### config.mk
export PLATFORM = ihp-sg13g2
export DESIGN_NAME = comparator_sort_ctrl_flat
export DESIGN_NICKNAME = d
export VERILOG_FILES = /design/src/rtl/comparator_sort_ctrl_if.sv /design/src/rtl/comparator_sort_ctrl.sv /design/src/flat_wrapper.sv
export SDC_FILE = /design/constraint.sdc
export NUM_CORES = 1
export LEC_CHECK = 0
export BUFFER_PORTS_ARGS = -buffer_cell sg13g2_buf_4
export CAP_MARGIN = 20
export CORE_MARGIN = 20
export CORE_UTILIZATION = 45
export DETAILED_ROUTE_END_ITERATION = 6
export GPL_TIMING_DRIVEN = 0
export PLACE_DENSITY = 0.66
export SLEW_MARGIN = 20
export SYNTH_ARGS = -nofsm -noshare
export SYNTH_HDL_FRONTEND = slang
export SYNTH_SLANG_ARGS = --single-unit
### constraint.sdc
create_clock -name i_clk -period 1.5 [get_ports i_clk]
set_clock_uncertainty 0.2 [all_clocks]
set_input_delay 0.15 -clock i_clk [delete_from_list [all_inputs] [get_ports i_clk]]
set_output_delay 0.15 -clock i_clk [all_outputs]
set_load 0.01 [all_outputs]
### src/rtl/comparator_sort_ctrl_if.sv
// Handshake and comparator bus between a word source, the sort sequencer and
// an external magnitude comparator.
interface comparator_sort_ctrl_if #(
    parameter int N = 4,
    parameter int W = 4
);
    logic           start;
    logic [N*W-1:0] data_in;
    logic           cmp_eq;
    logic           cmp_gt;
    logic           cmp_sm;
    logic [W-1:0]   cmp_a;
    logic [W-1:0]   cmp_b;
    logic           busy;
    logic           done;
    logic [N*W-1:0] data_out;
    logic [7:0]     swap_cnt;
    logic           cmp_err;

    modport master (
        output start, data_in, cmp_eq, cmp_gt, cmp_sm,
        input  cmp_a, cmp_b, busy, done, data_out, swap_cnt, cmp_err
    );

    modport slave (
        input  start, data_in, cmp_eq, cmp_gt, cmp_sm,
        output cmp_a, cmp_b, busy, done, data_out, swap_cnt, cmp_err
    );
endinterface

### src/rtl/comparator_sort_ctrl.sv
// Bubble-sort sequencer for N unsigned W-bit words using one shared external
// magnitude comparator, with start/busy/done handshake.
module comparator_sort_ctrl #(
    parameter int N = 4,
    parameter int W = 4
) (
    input  logic                  i_clk,
    input  logic                  i_rst,
    comparator_sort_ctrl_if.slave sif
);
    localparam int            IW   = (N > 2) ? $clog2(N) : 1;
    localparam logic [IW-1:0] LAST = IW'(N - 2);

    typedef enum logic [1:0] {
        S_IDLE = 2'd0,
        S_CMP  = 2'd1,
        S_DONE = 2'd2
    } state_t;

    state_t         r_state;
    logic [N*W-1:0] r_words;
    logic [N*W-1:0] r_data_out;
    logic [IW-1:0]  r_idx;
    logic [IW-1:0]  r_pass;
    logic           r_pass_swapped;
    logic           r_busy;
    logic           r_done;
    logic           r_cmp_err;
    logic [7:0]     r_swap_cnt;

    logic [W-1:0]   w_a;
    logic [W-1:0]   w_b;
    logic           w_onehot;
    logic           w_swap;
    logic           w_end_pass;
    logic           w_finish;
    logic [N*W-1:0] w_words_nxt;

    assign w_a = r_words[int'(r_idx)*W +: W];
    assign w_b = r_words[(int'(r_idx) + 1)*W +: W];

    assign sif.cmp_a    = (r_state == S_CMP) ? w_a : {W{1'b0}};
    assign sif.cmp_b    = (r_state == S_CMP) ? w_b : {W{1'b0}};
    assign sif.busy     = r_busy;
    assign sif.done     = r_done;
    assign sif.data_out = r_data_out;
    assign sif.swap_cnt = r_swap_cnt;
    assign sif.cmp_err  = r_cmp_err;

    // Flag decode and the word vector as it stands after the current compare;
    // done loads data_out from this so the final swap is already included.
    always_comb begin
        case ({sif.cmp_eq, sif.cmp_gt, sif.cmp_sm})
            3'b100, 3'b010, 3'b001: w_onehot = 1'b1;
            default:                w_onehot = 1'b0;
        endcase
        w_swap      = (r_state == S_CMP) && w_onehot && sif.cmp_gt;
        w_words_nxt = r_words;
        if (w_swap) begin
            w_words_nxt[int'(r_idx)*W +: W]         = w_b;
            w_words_nxt[(int'(r_idx) + 1)*W +: W]   = w_a;
        end else begin
            w_words_nxt = r_words;
        end
        w_end_pass = (r_idx == LAST);
        w_finish   = w_end_pass && (!(r_pass_swapped || w_swap) || (r_pass == LAST));
    end

    // Sequencer: IDLE -> CMP (one compare per cycle) -> DONE pulse -> IDLE.
    always_ff @(posedge i_clk) begin
        if (i_rst) begin
            r_state        <= S_IDLE;
            r_words        <= {(N*W){1'b0}};
            r_data_out     <= {(N*W){1'b0}};
            r_idx          <= {IW{1'b0}};
            r_pass         <= {IW{1'b0}};
            r_pass_swapped <= 1'b0;
            r_busy         <= 1'b0;
            r_done         <= 1'b0;
            r_cmp_err      <= 1'b0;
            r_swap_cnt     <= 8'd0;
        end else begin
            r_done <= 1'b0;
            case (r_state)
                S_IDLE: begin
                    if (sif.start) begin
                        r_words        <= sif.data_in;
                        r_idx          <= {IW{1'b0}};
                        r_pass         <= {IW{1'b0}};
                        r_pass_swapped <= 1'b0;
                        r_swap_cnt     <= 8'd0;
                        r_cmp_err      <= 1'b0;
                        r_busy         <= 1'b1;
                        r_state        <= S_CMP;
                    end
                end
                S_CMP: begin
                    r_words <= w_words_nxt;
                    if (w_swap) begin
                        r_pass_swapped <= 1'b1;
                        if (r_swap_cnt != 8'hFF) begin
                            r_swap_cnt <= r_swap_cnt + 8'd1;
                        end
                    end
                    if (!w_onehot) begin
                        r_cmp_err <= 1'b1;
                    end
                    if (!w_end_pass) begin
                        r_idx <= r_idx + 1'b1;
                    end else if (w_finish) begin
                        r_state    <= S_DONE;
                        r_busy     <= 1'b0;
                        r_done     <= 1'b1;
                        r_data_out <= w_words_nxt;
                    end else begin
                        r_pass         <= r_pass + 1'b1;
                        r_idx          <= {IW{1'b0}};
                        r_pass_swapped <= 1'b0;
                    end
                end
                S_DONE: begin
                    r_state <= S_IDLE;
                end
                default: begin
                    r_state <= S_IDLE;
                    r_busy  <= 1'b0;
                end
            endcase
        end
    end
endmodule
### src/flat_wrapper.sv
// flat-port wrapper written by rule: the top's interface ports become plain ports
module comparator_sort_ctrl_flat 
#(
    parameter int N = 4,
    parameter int W = 4
)
  (i_clk, i_rst, sif_start, sif_data_in, sif_cmp_eq, sif_cmp_gt, sif_cmp_sm, sif_cmp_a, sif_cmp_b, sif_busy, sif_done, sif_data_out, sif_swap_cnt, sif_cmp_err);
  comparator_sort_ctrl_if #(.N(N), .W(W)) sif_i ();
  input  logic i_clk;
  input  logic i_rst;
  input wire logic [$bits(sif_i.start)-1:0] sif_start;
  input wire logic [$bits(sif_i.data_in)-1:0] sif_data_in;
  input wire logic [$bits(sif_i.cmp_eq)-1:0] sif_cmp_eq;
  input wire logic [$bits(sif_i.cmp_gt)-1:0] sif_cmp_gt;
  input wire logic [$bits(sif_i.cmp_sm)-1:0] sif_cmp_sm;
  output wire logic [$bits(sif_i.cmp_a)-1:0] sif_cmp_a;
  output wire logic [$bits(sif_i.cmp_b)-1:0] sif_cmp_b;
  output wire logic [$bits(sif_i.busy)-1:0] sif_busy;
  output wire logic [$bits(sif_i.done)-1:0] sif_done;
  output wire logic [$bits(sif_i.data_out)-1:0] sif_data_out;
  output wire logic [$bits(sif_i.swap_cnt)-1:0] sif_swap_cnt;
  output wire logic [$bits(sif_i.cmp_err)-1:0] sif_cmp_err;
  assign sif_i.start = sif_start;
  assign sif_i.data_in = sif_data_in;
  assign sif_i.cmp_eq = sif_cmp_eq;
  assign sif_i.cmp_gt = sif_cmp_gt;
  assign sif_i.cmp_sm = sif_cmp_sm;
  assign sif_cmp_a = sif_i.cmp_a;
  assign sif_cmp_b = sif_i.cmp_b;
  assign sif_busy = sif_i.busy;
  assign sif_done = sif_i.done;
  assign sif_data_out = sif_i.data_out;
  assign sif_swap_cnt = sif_i.swap_cnt;
  assign sif_cmp_err = sif_i.cmp_err;
  comparator_sort_ctrl #(.N(N), .W(W)) u_core (.i_clk(i_clk), .i_rst(i_rst), .sif(sif_i));
endmodule
Word-level counts from Yosys, hierarchy flattened
Cells that the tools add are included.
W data, S select, Z words.
{"block": "totals", "out_inout_bits": 35, "in_bits": 22, "wordCells": 94, "reg_bits": 50}
{"block": "classes", "shift": 6, "eq_ne": 16, "n_reduce_logical": 18, "mux": 35, "add_sub_neg": 6, "bitwise": 3}
{"operator": "$shift A4 B33 Y16 const A", "n": 2}
{"operator": "$shiftx A4 B33 Y16", "n": 2}
{"operator": "$neg A32 Y33", "n": 1}
{"operator": "$neg A4 Y33", "n": 1}
{"operator": "$bwmux W16", "n": 2}
{"operator": "$mux W16", "n": 2}
{"operator": "$pmux W16 S2", "n": 1}
{"operator": "$shiftx A16 B32 Y4", "n": 1}
{"operator": "$mux W8", "n": 3}
{"operator": "$mux W2", "n": 8}
{"operator": "$pmux W8 S2", "n": 1}
{"operator": "$shiftx A16 B5 Y4", "n": 1}
{"operator": "$pmux W2 S2", "n": 3}
{"operator": "$reduce_and A3 Y1", "n": 4}
{"operator": "$reduce_and A4 Y1", "n": 3}
{"operator": "$mux W1", "n": 10}
{"operator": "$add A8 B1 Y8 const B", "n": 1}
{"operator": "$mux W4", "n": 2}
{"operator": "$ne A2 B2 Y1 const B", "n": 4}
{"operator": "$ne A8 B8 Y1 const B", "n": 1}
{"operator": "$eq A2 B2 Y1 const B", "n": 3}
{"operator": "$ne A2 B1 Y1 const B", "n": 3}
{"operator": "$reduce_or A3 Y1", "n": 2}
{"operator": "$add A2 B1 Y2 const B", "n": 2}
{"operator": "15 further kinds", "n": 21}

Depth between registers and ports, before layout
Gate-level depths: netlist of run 1.
{"block": "logic_depth", "depth_word": 12, "mapped_depth": 7}

Worst setup path after synthesis of run 1
Ideal clock, no wire load.
{"block": "synth_timing", "path_type": "reg2reg", "startpoint": "reg u_core.r_state[1]", "endpoint": "reg u_core.r_words[4]", "path_stages_with_launch": 7, "path_slack_ns": 0.256, "period_less_slack_ns": 1.244, "required_time_ns": 1.171, "t_arrival_ns": 0.915, "setup_time_ns": 0.129, "cell_sequence": "dfrbpq_1 -> nand2b_1 -> buf_4 -> nor4_2 -> mux2_1 -> nor2_1 -> nor4_2"}
{"block": "synth_between", "elab_chain_cells": 5}
{"element": "start: declaration", "line_no": "comparator_sort_ctrl.sv:20", "text": "state_t r_state;"}
{"element": "start signal: assignment", "line_no": "comparator_sort_ctrl.sv:72", "text": "r_state <= S_IDLE;"}
{"element": "start signal: assignment", "line_no": "comparator_sort_ctrl.sv:94", "text": "r_state <= S_CMP;"}
{"element": "start signal: assignment", "line_no": "comparator_sort_ctrl.sv:111", "text": "r_state <= S_DONE;"}
{"element": "$eq A2 B1 Y1", "line_no": "comparator_sort_ctrl.sv:57, comparator_sort_ctrl.sv:84"}
{"element": "$logic_and A1 B1 Y1 (2 in a row)", "line_no": "comparator_sort_ctrl.sv:57", "text": "w_swap = (r_state == S_CMP) && w_onehot && sif.cmp_gt;"}
{"element": "$mux W16", "line_no": "comparator_sort_ctrl.sv:59", "text": "if (w_swap) begin"}
{"element": "$pmux W16 S2", "line_no": "comparator_sort_ctrl.sv:84", "text": "case (r_state)"}
{"element": "end signal: assignment", "line_no": "comparator_sort_ctrl.sv:73", "text": "r_words <= {(N*W){1'b0}};"}
{"element": "end signal: assignment", "line_no": "comparator_sort_ctrl.sv:87", "text": "r_words <= sif.data_in;"}
{"element": "end signal: assignment", "line_no": "comparator_sort_ctrl.sv:98", "text": "r_words <= w_words_nxt;"}
{"element": "end: declaration", "line_no": "comparator_sort_ctrl.sv:21", "text": "logic [N*W-1:0] r_words;"}
Parallel ways exist; a longest one is shown, timed or not.
A chain may end at the register's enable or synchronous reset.

Final worst setup path of run 1
{"block": "layout_timing", "startpoint": "reg u_core.r_idx[0]", "endpoint": "out sif_cmp_b[2]"}
{"block": "layout_between", "elab_chain_cells": 3}
{"element": "start: declaration", "line_no": "comparator_sort_ctrl.sv:23", "text": "logic [IW-1:0] r_idx;"}
{"element": "start signal: assignment", "line_no": "comparator_sort_ctrl.sv:75", "text": "r_idx <= {IW{1'b0}};"}
{"element": "start signal: assignment", "line_no": "comparator_sort_ctrl.sv:88", "text": "r_idx <= {IW{1'b0}};"}
{"element": "start signal: assignment", "line_no": "comparator_sort_ctrl.sv:109", "text": "r_idx <= r_idx + 1'b1;"}
{"element": "$add A2 B1 Y3", "line_no": "comparator_sort_ctrl.sv:40", "text": "assign w_b = r_words[(int'(r_idx) + 1)*W +: W];"}
{"element": "$shiftx A16 B32 Y4", "line_no": "comparator_sort_ctrl.sv:40"}
{"element": "$mux W4", "line_no": "comparator_sort_ctrl.sv:43", "text": "assign sif.cmp_b = (r_state == S_CMP) ? w_b : {W{1'b0}};"}
{"element": "end: declaration", "line_no": "flat_wrapper.sv:17", "text": "output wire logic [$bits(sif_i.cmp_b)-1:0] sif_cmp_b;"}
No other way between the ends.

==> key figures, run 1 <==
Outcome
  • Result of the run: completed

Pwr
  • Peak supply drop: between 8 and 9 mV
  • Leakage power: 327 nW
  • Switching power: 690 µW
  • Power share of the clock group: 17.3%
  • Sw Share: 21.9%
  • Power density normalized to cell area: 392 mW/mm²
  • Sum of internal, switching and leakage power: approximately 3.1 mW
  • Combinational group share of total power: between 20% and 30%
  • Relative contribution of sequential cells to total power: about three fifths
  • Int Pwr: around 2.5 mW

Critical path
  • CP Capture Type: output pin
  • Worst setup SP type: flop
  • Worst setup path category: reg -> out
  • Data arrival time of the worst path: 1110 ps
  • Highest net fanout along the worst path: 8
  • Endpoint required time on the critical path: 1150 ps

Placed design
  • Buffers on Ports: between 50 and 60
  • RD Place Congestion: 0.500
  • Setup Slack @ Placement: -287 ps
  • Detail Placement HPWL: roughly 11 mm

Timing
  • Count of pins over their slew limit: 0
  • Worst Max-Slew Pin Slew: 346 ps
  • Unrepaired setup endpoints after global routing: yes
  • Worst hold slack: about 14 ps
  • Number of setup violations in the final report: 0
  • Ratio of final minimum period to clock period: 97.2%
  • Count of final hold-check violations: 0
  • Highest clock rate: 0.686 GHz
  • Number of max-fanout violations in the final report: 0
  • Setup_tns: 0 ps
  • Time the worst path needs with I/O delays and setup: 1460 ps
  • PnR worst setup slack: 41.8 ps
  • Normalized max-slew margin: 86.2%

Synth
  • Count leader, synth: sg13g2_dfrbpq_1
  • Synth area leaders: sg13g2_dfrbpq_1 (42%), sg13g2_a21oi_1 (6.7%), sg13g2_o21ai_1 (6.7%)
  • Commonest cells in the netlist: sg13g2_dfrbpq_1 (50), sg13g2_a21oi_1 (43), sg13g2_o21ai_1 (43)
  • Number of instances in the synthesized netlist: approximately 400
  • Seq/Total Area, Yosys: between 40% and 50%
  • Post-synth top area cell: sg13g2_dfrbpq_1
  • Leading register cell type out of synthesis: sg13g2_dfrbpq_1
  • Distinct cell type count after synthesis: 34
  • Post-synthesis register bit count: 50
  • Mean post-synth cell area: about 15 µm²
  • Cell area after synthesis: 0.00582 mm²
  • Number of warnings issued by yosys: 1
  • Post-synth top area share: 42.1%

Floorplan
  • Number of cell rows: 29
  • Initial Utilization: 46.9%
  • Vertical die dimension: 154 µm
  • N_taps: 0
  • Floorplan die width: 154 µm
  • Area of the core: 0.0124 mm²
  • Die outline area: roughly 0.024 mm²
  • IO Count: 57

Route
  • WL Metal3: 6.67 mm
  • Number of design-rule violations left by the first detailed-router iteration: 205
  • Post-route DRC: 0
  • Antenna viol nets, final: 0
  • Vias post-DR: 3,403
  • Sum of routed wire length over all layers: 14.6 mm
  • Iteration count of the initial detailed-routing pass: 4
  • Routed Metal2 length: 7.16 mm
  • Per-cell routed wire length: 25.9 µm
  • DR vias/cell: 6.02
  • Routed wl Metal4: between 700 and 800 µm

Global route
  • Pin count of the biggest net entering global routing: 9
  • Total gr overflow: 0
  • Initial antenna violation count: 0
  • Total global routing track utilization: 8.21%
  • Number of global-route vias before repair: 3,349
  • Wire length of the first global-routing pass: 21.8 mm

Clock network
  • Inserted Clock Buffers: 9
  • CTS Root Cell: sg13g2_buf_4
  • TritonCTS clock tree: done
  • Clock network latency to the later pin of the worst-skew pair: roughly 240 ps
  • Clock Sink Count: 50
  • Clock edge transition at the registers on the reported setup and hold paths: 50 ps
  • Max Root-Sink Buffers: 2
  • Number of H-tree branching levels: 3

Final layout
  • Area delta synth->final: 37.8%
  • Final-stage net count: 583
  • Fraction of layout cells with a size suffix above 1: about a fifth
  • Antenna fix cells: 0

Run
  • Max-cap violations: 0

Hold path
  • Type of the most critical hold path: in -> reg
-- path summary, 6_finish.rpt --
kind,startpoint,slack (ps),endpoint,cells past startpoint
worst min-delay path,i_rst,10,u_core.sif.busy$_SDFFE_PP0P_,4
worst max-delay path,u_core.r_idx[0]$_SDFFE_PP0P_,40,sif_cmp_b[2],7
worst max register to register,u_core.r_idx[0]$_SDFFE_PP0P_,50,u_core.r_words[11]$_SDFFE_PP0P_,8
worst min register to register,u_core.sif.data_out[2]$_SDFFE_PP0P_,100,u_core.sif.data_out[2]$_SDFFE_PP0P_,2
-- placed cells by master, fill, tap and decap left out, types with 2 or more instances in the layout --
cell type             synthesis  final
sg13g2_a21o_1                 2      2
sg13g2_a21oi_1               43     42
sg13g2_a221oi_1               9      9
sg13g2_a22oi_1               13     13
sg13g2_and2_1                 9      8
sg13g2_and3_1                 3      3
sg13g2_buf_1                 14     39
sg13g2_buf_16                 0      5
sg13g2_buf_2                  8     14
sg13g2_buf_4                  4     64
sg13g2_buf_8                  2     12
sg13g2_dfrbpq_1              50     46
sg13g2_dfrbpq_2               0      4
sg13g2_dlygate4sd3_1          0     13
sg13g2_inv_1                 21     26
sg13g2_mux2_1                 8      8
sg13g2_mux4_1                 4      4
sg13g2_nand2_1               35     34
sg13g2_nand2b_1               5      5
sg13g2_nand3_1               17     17
sg13g2_nand4_1                6      6
sg13g2_nor2_1                37     36
sg13g2_nor2_2                 1      2
sg13g2_nor2b_1                6      5
sg13g2_nor2b_2                1      2
sg13g2_nor3_1                19     19
sg13g2_nor4_2                 8      8
sg13g2_o21ai_1               43     43
sg13g2_or2_1                 10     10
sg13g2_tiehi                  1     50
sg13g2_xnor2_1                3      3
sg13g2_xor2_1                 4      4
-- stage by stage --
stage	cell area (µm²)	util [%]	instances
floorplan	6170	-	440
detailed placement	7130	57.4	518
CTS	7720	62.2	552
global route	8020	64.6	565
finish	8020	64.6	565
global placement	6940	55.9	493
-- state kept, by name (all words and copies together) (netlist names) --
register / count
u_core.r_words: 16
u_core.sif.data_out: 16
u_core.sif.swap_cnt: 8
u_core.r_idx: 2
u_core.r_pass: 2
u_core.r_state: 2
u_core.r_pass_swapped: 1
u_core.sif.busy: 1
u_core.sif.cmp_err: 1
u_core.sif.done: 1
-- logic make-up after synthesis --
family                    synth area share (%)
xor gates and xnor gates                  1.75
DFF                                       42.1
other                                    0.125
and+or+nand+nor                           25.4
muxes                                     5.11
AOI/OAI and AO/OA                         18.8
buffers and inverters                     6.77
-- worst max-delay path, cell delays in order (launching register included) --
cell and delay [ps]:
sg13g2_dfrbpq_2 210, sg13g2_buf_16 90, sg13g2_buf_16 70, sg13g2_buf_16 70, sg13g2_o21ai_1 130, sg13g2_a22oi_1 100
sg13g2_nor2_1 90, sg13g2_buf_4 110
-- routing by layer --
layer | track usage (%) | part of all wire [%]
Metal3 | 13.9 | 46
Metal4 | 0.484 | 4.9
Metal5 | 0 | 0.47
Metal2 | 19.1 | 49
-- power by group through the flow --
stage	Clock [mW]	Sequential, mW	Combinational (mW)
global route	0.630	1.94	0.710
finish	0.544	1.94	0.663
floorplan	0	1.94	0.337
CTS	0.573	1.93	0.588
detailed placement	0	1.96	0.510
global placement	0	1.95	0.481
-- area by class of cell --
type | count | area, µm²
Buffer | 27 | 347
Clock buffer | 9 | 131
Clock inverter | 6 | 32.7
Fill cell | 653 | 4400
Inverter | 21 | 116
Multi-Input combinational cell | 291 | 2990
Sequential cell | 50 | 2460
Tie cell | 50 | 363
Timing Repair Buffer | 111 | 1580
-- timing repair --
item | CTS | global route
cloned | 0 | 0
resized for setup | 32 | 25
hold buffers | 13 | 0
setup endpoints to repair | 36 | 28
pin swaps | 8 | 13
hold endpoints to repair | 13 | 0
setup buffers | 7 | 13
Power figures use the tool's default switching activity.
==> run 2: changes to the inputs <==
Settings changed: CELL_PAD_IN_SITES_DETAIL_PLACEMENT from default to 0, CELL_PAD_IN_SITES_GLOBAL_PLACEMENT from default to 1, PLACE_DENSITY 0.66 to default, PLACE_DENSITY_LB_ADDON from default to 0.1.
==> key figures, run 2 (synthesized netlist as in run 1, its figures left out) <==
Clock network
  • Clock edge transition at the registers on the reported setup and hold paths: 60 ps
  • Max Root-Sink Buffers: 2
  • CTS Root Cell: sg13g2_buf_4
  • Clock network latency to the later pin of the worst-skew pair: roughly 240 ps
  • TritonCTS clock tree: done
  • Inserted Clock Buffers: 9
  • Number of H-tree branching levels: 3
  • Clock Sink Count: 50

Critical path
  • Worst setup path category: reg -> out
  • Worst setup SP type: flop
  • Data arrival time of the worst path: 1140 ps
  • Highest net fanout along the worst path: 8
  • Endpoint required time on the critical path: 1150 ps
  • CP Capture Type: output pin

Final layout
  • Area delta synth->final: 41.7%
  • Top library cells by usage in the layout, fill and taps aside: sg13g2_buf_4 (67), sg13g2_tiehi (50), sg13g2_dfrbpq_1 (46)
  • Most frequent standard cell in the layout excluding fill and tap cells: sg13g2_buf_4
  • Antenna fix cells: 0
  • Fin cells: just under 600
  • Final-stage net count: 600
  • Final core utilization: 66.4%
  • Fraction of layout cells with a size suffix above 1: approximately 24%

Route
  • Routed wl Metal4: 745 µm
  • Antenna viol nets, final: 0
  • Iteration count of the initial detailed-routing pass: 4
  • Highest metal used: Metal5
  • Per-cell routed wire length: 26.8 µm
  • Sum of routed wire length over all layers: 15.6 mm
  • WL Metal3: 7.07 mm
  • Post-route DRC: 0
  • DR vias/cell: 6.04
  • Number of design-rule violations left by the first detailed-router iteration: 233
  • Vias post-DR: 3,515
  • Routed Metal2 length: between 7 and 8 mm

Floorplan
  • N_taps: 0
  • Number of cell rows: 29
  • IO Count: 57
  • Die outline area: roughly 0.024 mm²
  • Initial Utilization: 46.9%
  • Vertical die dimension: about 150 µm
  • Floorplan die width: roughly 150 µm
  • Area of the core: 0.0124 mm²

Timing
  • Highest clock rate: ~0.67 GHz
  • Time the worst path needs with I/O delays and setup: 1490 ps
  • Unrepaired setup endpoints after global routing: yes
  • Ratio of final minimum period to clock period: 99.5%
  • Setup_tns: 0 ps
  • Number of max-fanout violations in the final report: 0
  • Count of pins over their slew limit: 0
  • Normalized max-slew margin: between 80% and 90%
  • Worst Max-Slew Pin Slew: 372 ps
  • Worst hold slack: 26.3 ps
  • Count of final hold-check violations: 0
  • Number of setup violations in the final report: 0

Pwr
  • Peak supply drop: 8.05 mV
  • Leakage power: 316 nW
  • Power density normalized to cell area: between 300 and 400 mW/mm²
  • Sum of internal, switching and leakage power: 3.19 mW

Global route
  • Total gr overflow: 0
  • Initial antenna violation count: 0
  • Pin count of the biggest net entering global routing: 9
  • Number of global-route vias before repair: 3,472
  • Total global routing track utilization: 8.82%
  • Wire length of the first global-routing pass: 23.6 mm

Outcome
  • Result of the run: completed

Placed design
  • Detail Placement HPWL: 11.7 mm
  • RD Place Congestion: 0.488
  • Cell count after placement: approximately 520
  • Buffers on Ports: 53

Hold path
  • Type of the most critical hold path: in -> reg

Run
  • Max-cap violations: 0
[run 2: cell count changes in the layout (fill, tap and decap cells not counted), moves of 3 or more]
| cell | change |
|---|---|
| sg13g2_buf_2 | +4 |
| sg13g2_buf_16 | -3 |
| sg13g2_buf_1 | +5 |
| sg13g2_nor3_1 | -7 |
| sg13g2_dlygate4sd3_1 | +3 |
| sg13g2_nor3_2 | +7 |
| sg13g2_buf_4 | +3 |
| sg13g2_nor2_2 | +4 |
| sg13g2_buf_8 | +5 |
| sg13g2_nor2_1 | -4 |
[run 2: worst max-delay path, stage by stage (launching register included)]
cell             delay, ps
sg13g2_dfrbpq_2        210
sg13g2_nor2b_2         160
sg13g2_buf_8           110
sg13g2_buf_8            80
sg13g2_buf_8            70
sg13g2_buf_8            70
sg13g2_and2_1          100
sg13g2_buf_4           100
[run 2: what timing repair did]
item | 4_1_cts | 5_1_grt
endpoints found under the hold margin | 15 | 0
setup buffers | 17 | 19
resized for setup | 39 | 44
gates cloned | 0 | 0
hold buffers | 16 | 0
endpoints found under the setup margin | 38 | 41
pin swaps | 10 | 19
[run 2: layer usage]
metal	GRT usage, %	vias to the layer above
Metal2	21.1	1622
Metal1	-	1750
Metal4	0.232	2
Metal5	0	-
Metal3	14.7	141
[run 2: per-stage QoR]
stage	area [µm²]	setup WS, ps
3_3_place_gp	6940	35.7
6_report	8250	8.00
3_5_place_dp	7130	-267
2_1_floorplan	6170	256
4_1_cts	7880	0.934
5_1_grt	8250	-52.9
[run 2: final timing paths]
path	end	slack [ps]	depth (start not counted)	from
setup / recovery	sif_cmp_a[0]	8	7	u_core.r_state[0]$_SDFFE_PP0P_
hold / removal	u_core.r_words[10]$_SDFFE_PP0P_	30	5	sif_data_in[10]
setup reg to reg	u_core.sif.data_out[3]$_SDFFE_PP0P_	30	9	u_core.r_state[0]$_SDFFE_PP0P_
hold reg to reg	u_core.sif.cmp_err$_SDFFE_PP0P_	100	2	u_core.sif.cmp_err$_SDFFE_PP0P_
[run 2: final cells by class]
type / instances / area, µm²
buffer: 27 / 343
timing repair buffer: 128 / 1730
sequential: 50 / 2460
fill: 631 / 4170
tie: 50 / 363
clock inverter: 6 / 32.7
clock buffer: 9 / 131
multi-input combinational: 291 / 3070
inverter: 21 / 116
[run 2: power by group]
part | total, mW | switching [mW] | internal (mW)
Sequential | 1.94 | 0.0613 | 1.88
Clock | 0.568 | 0.333 | 0.234
Combinational | 0.677 | 0.340 | 0.337
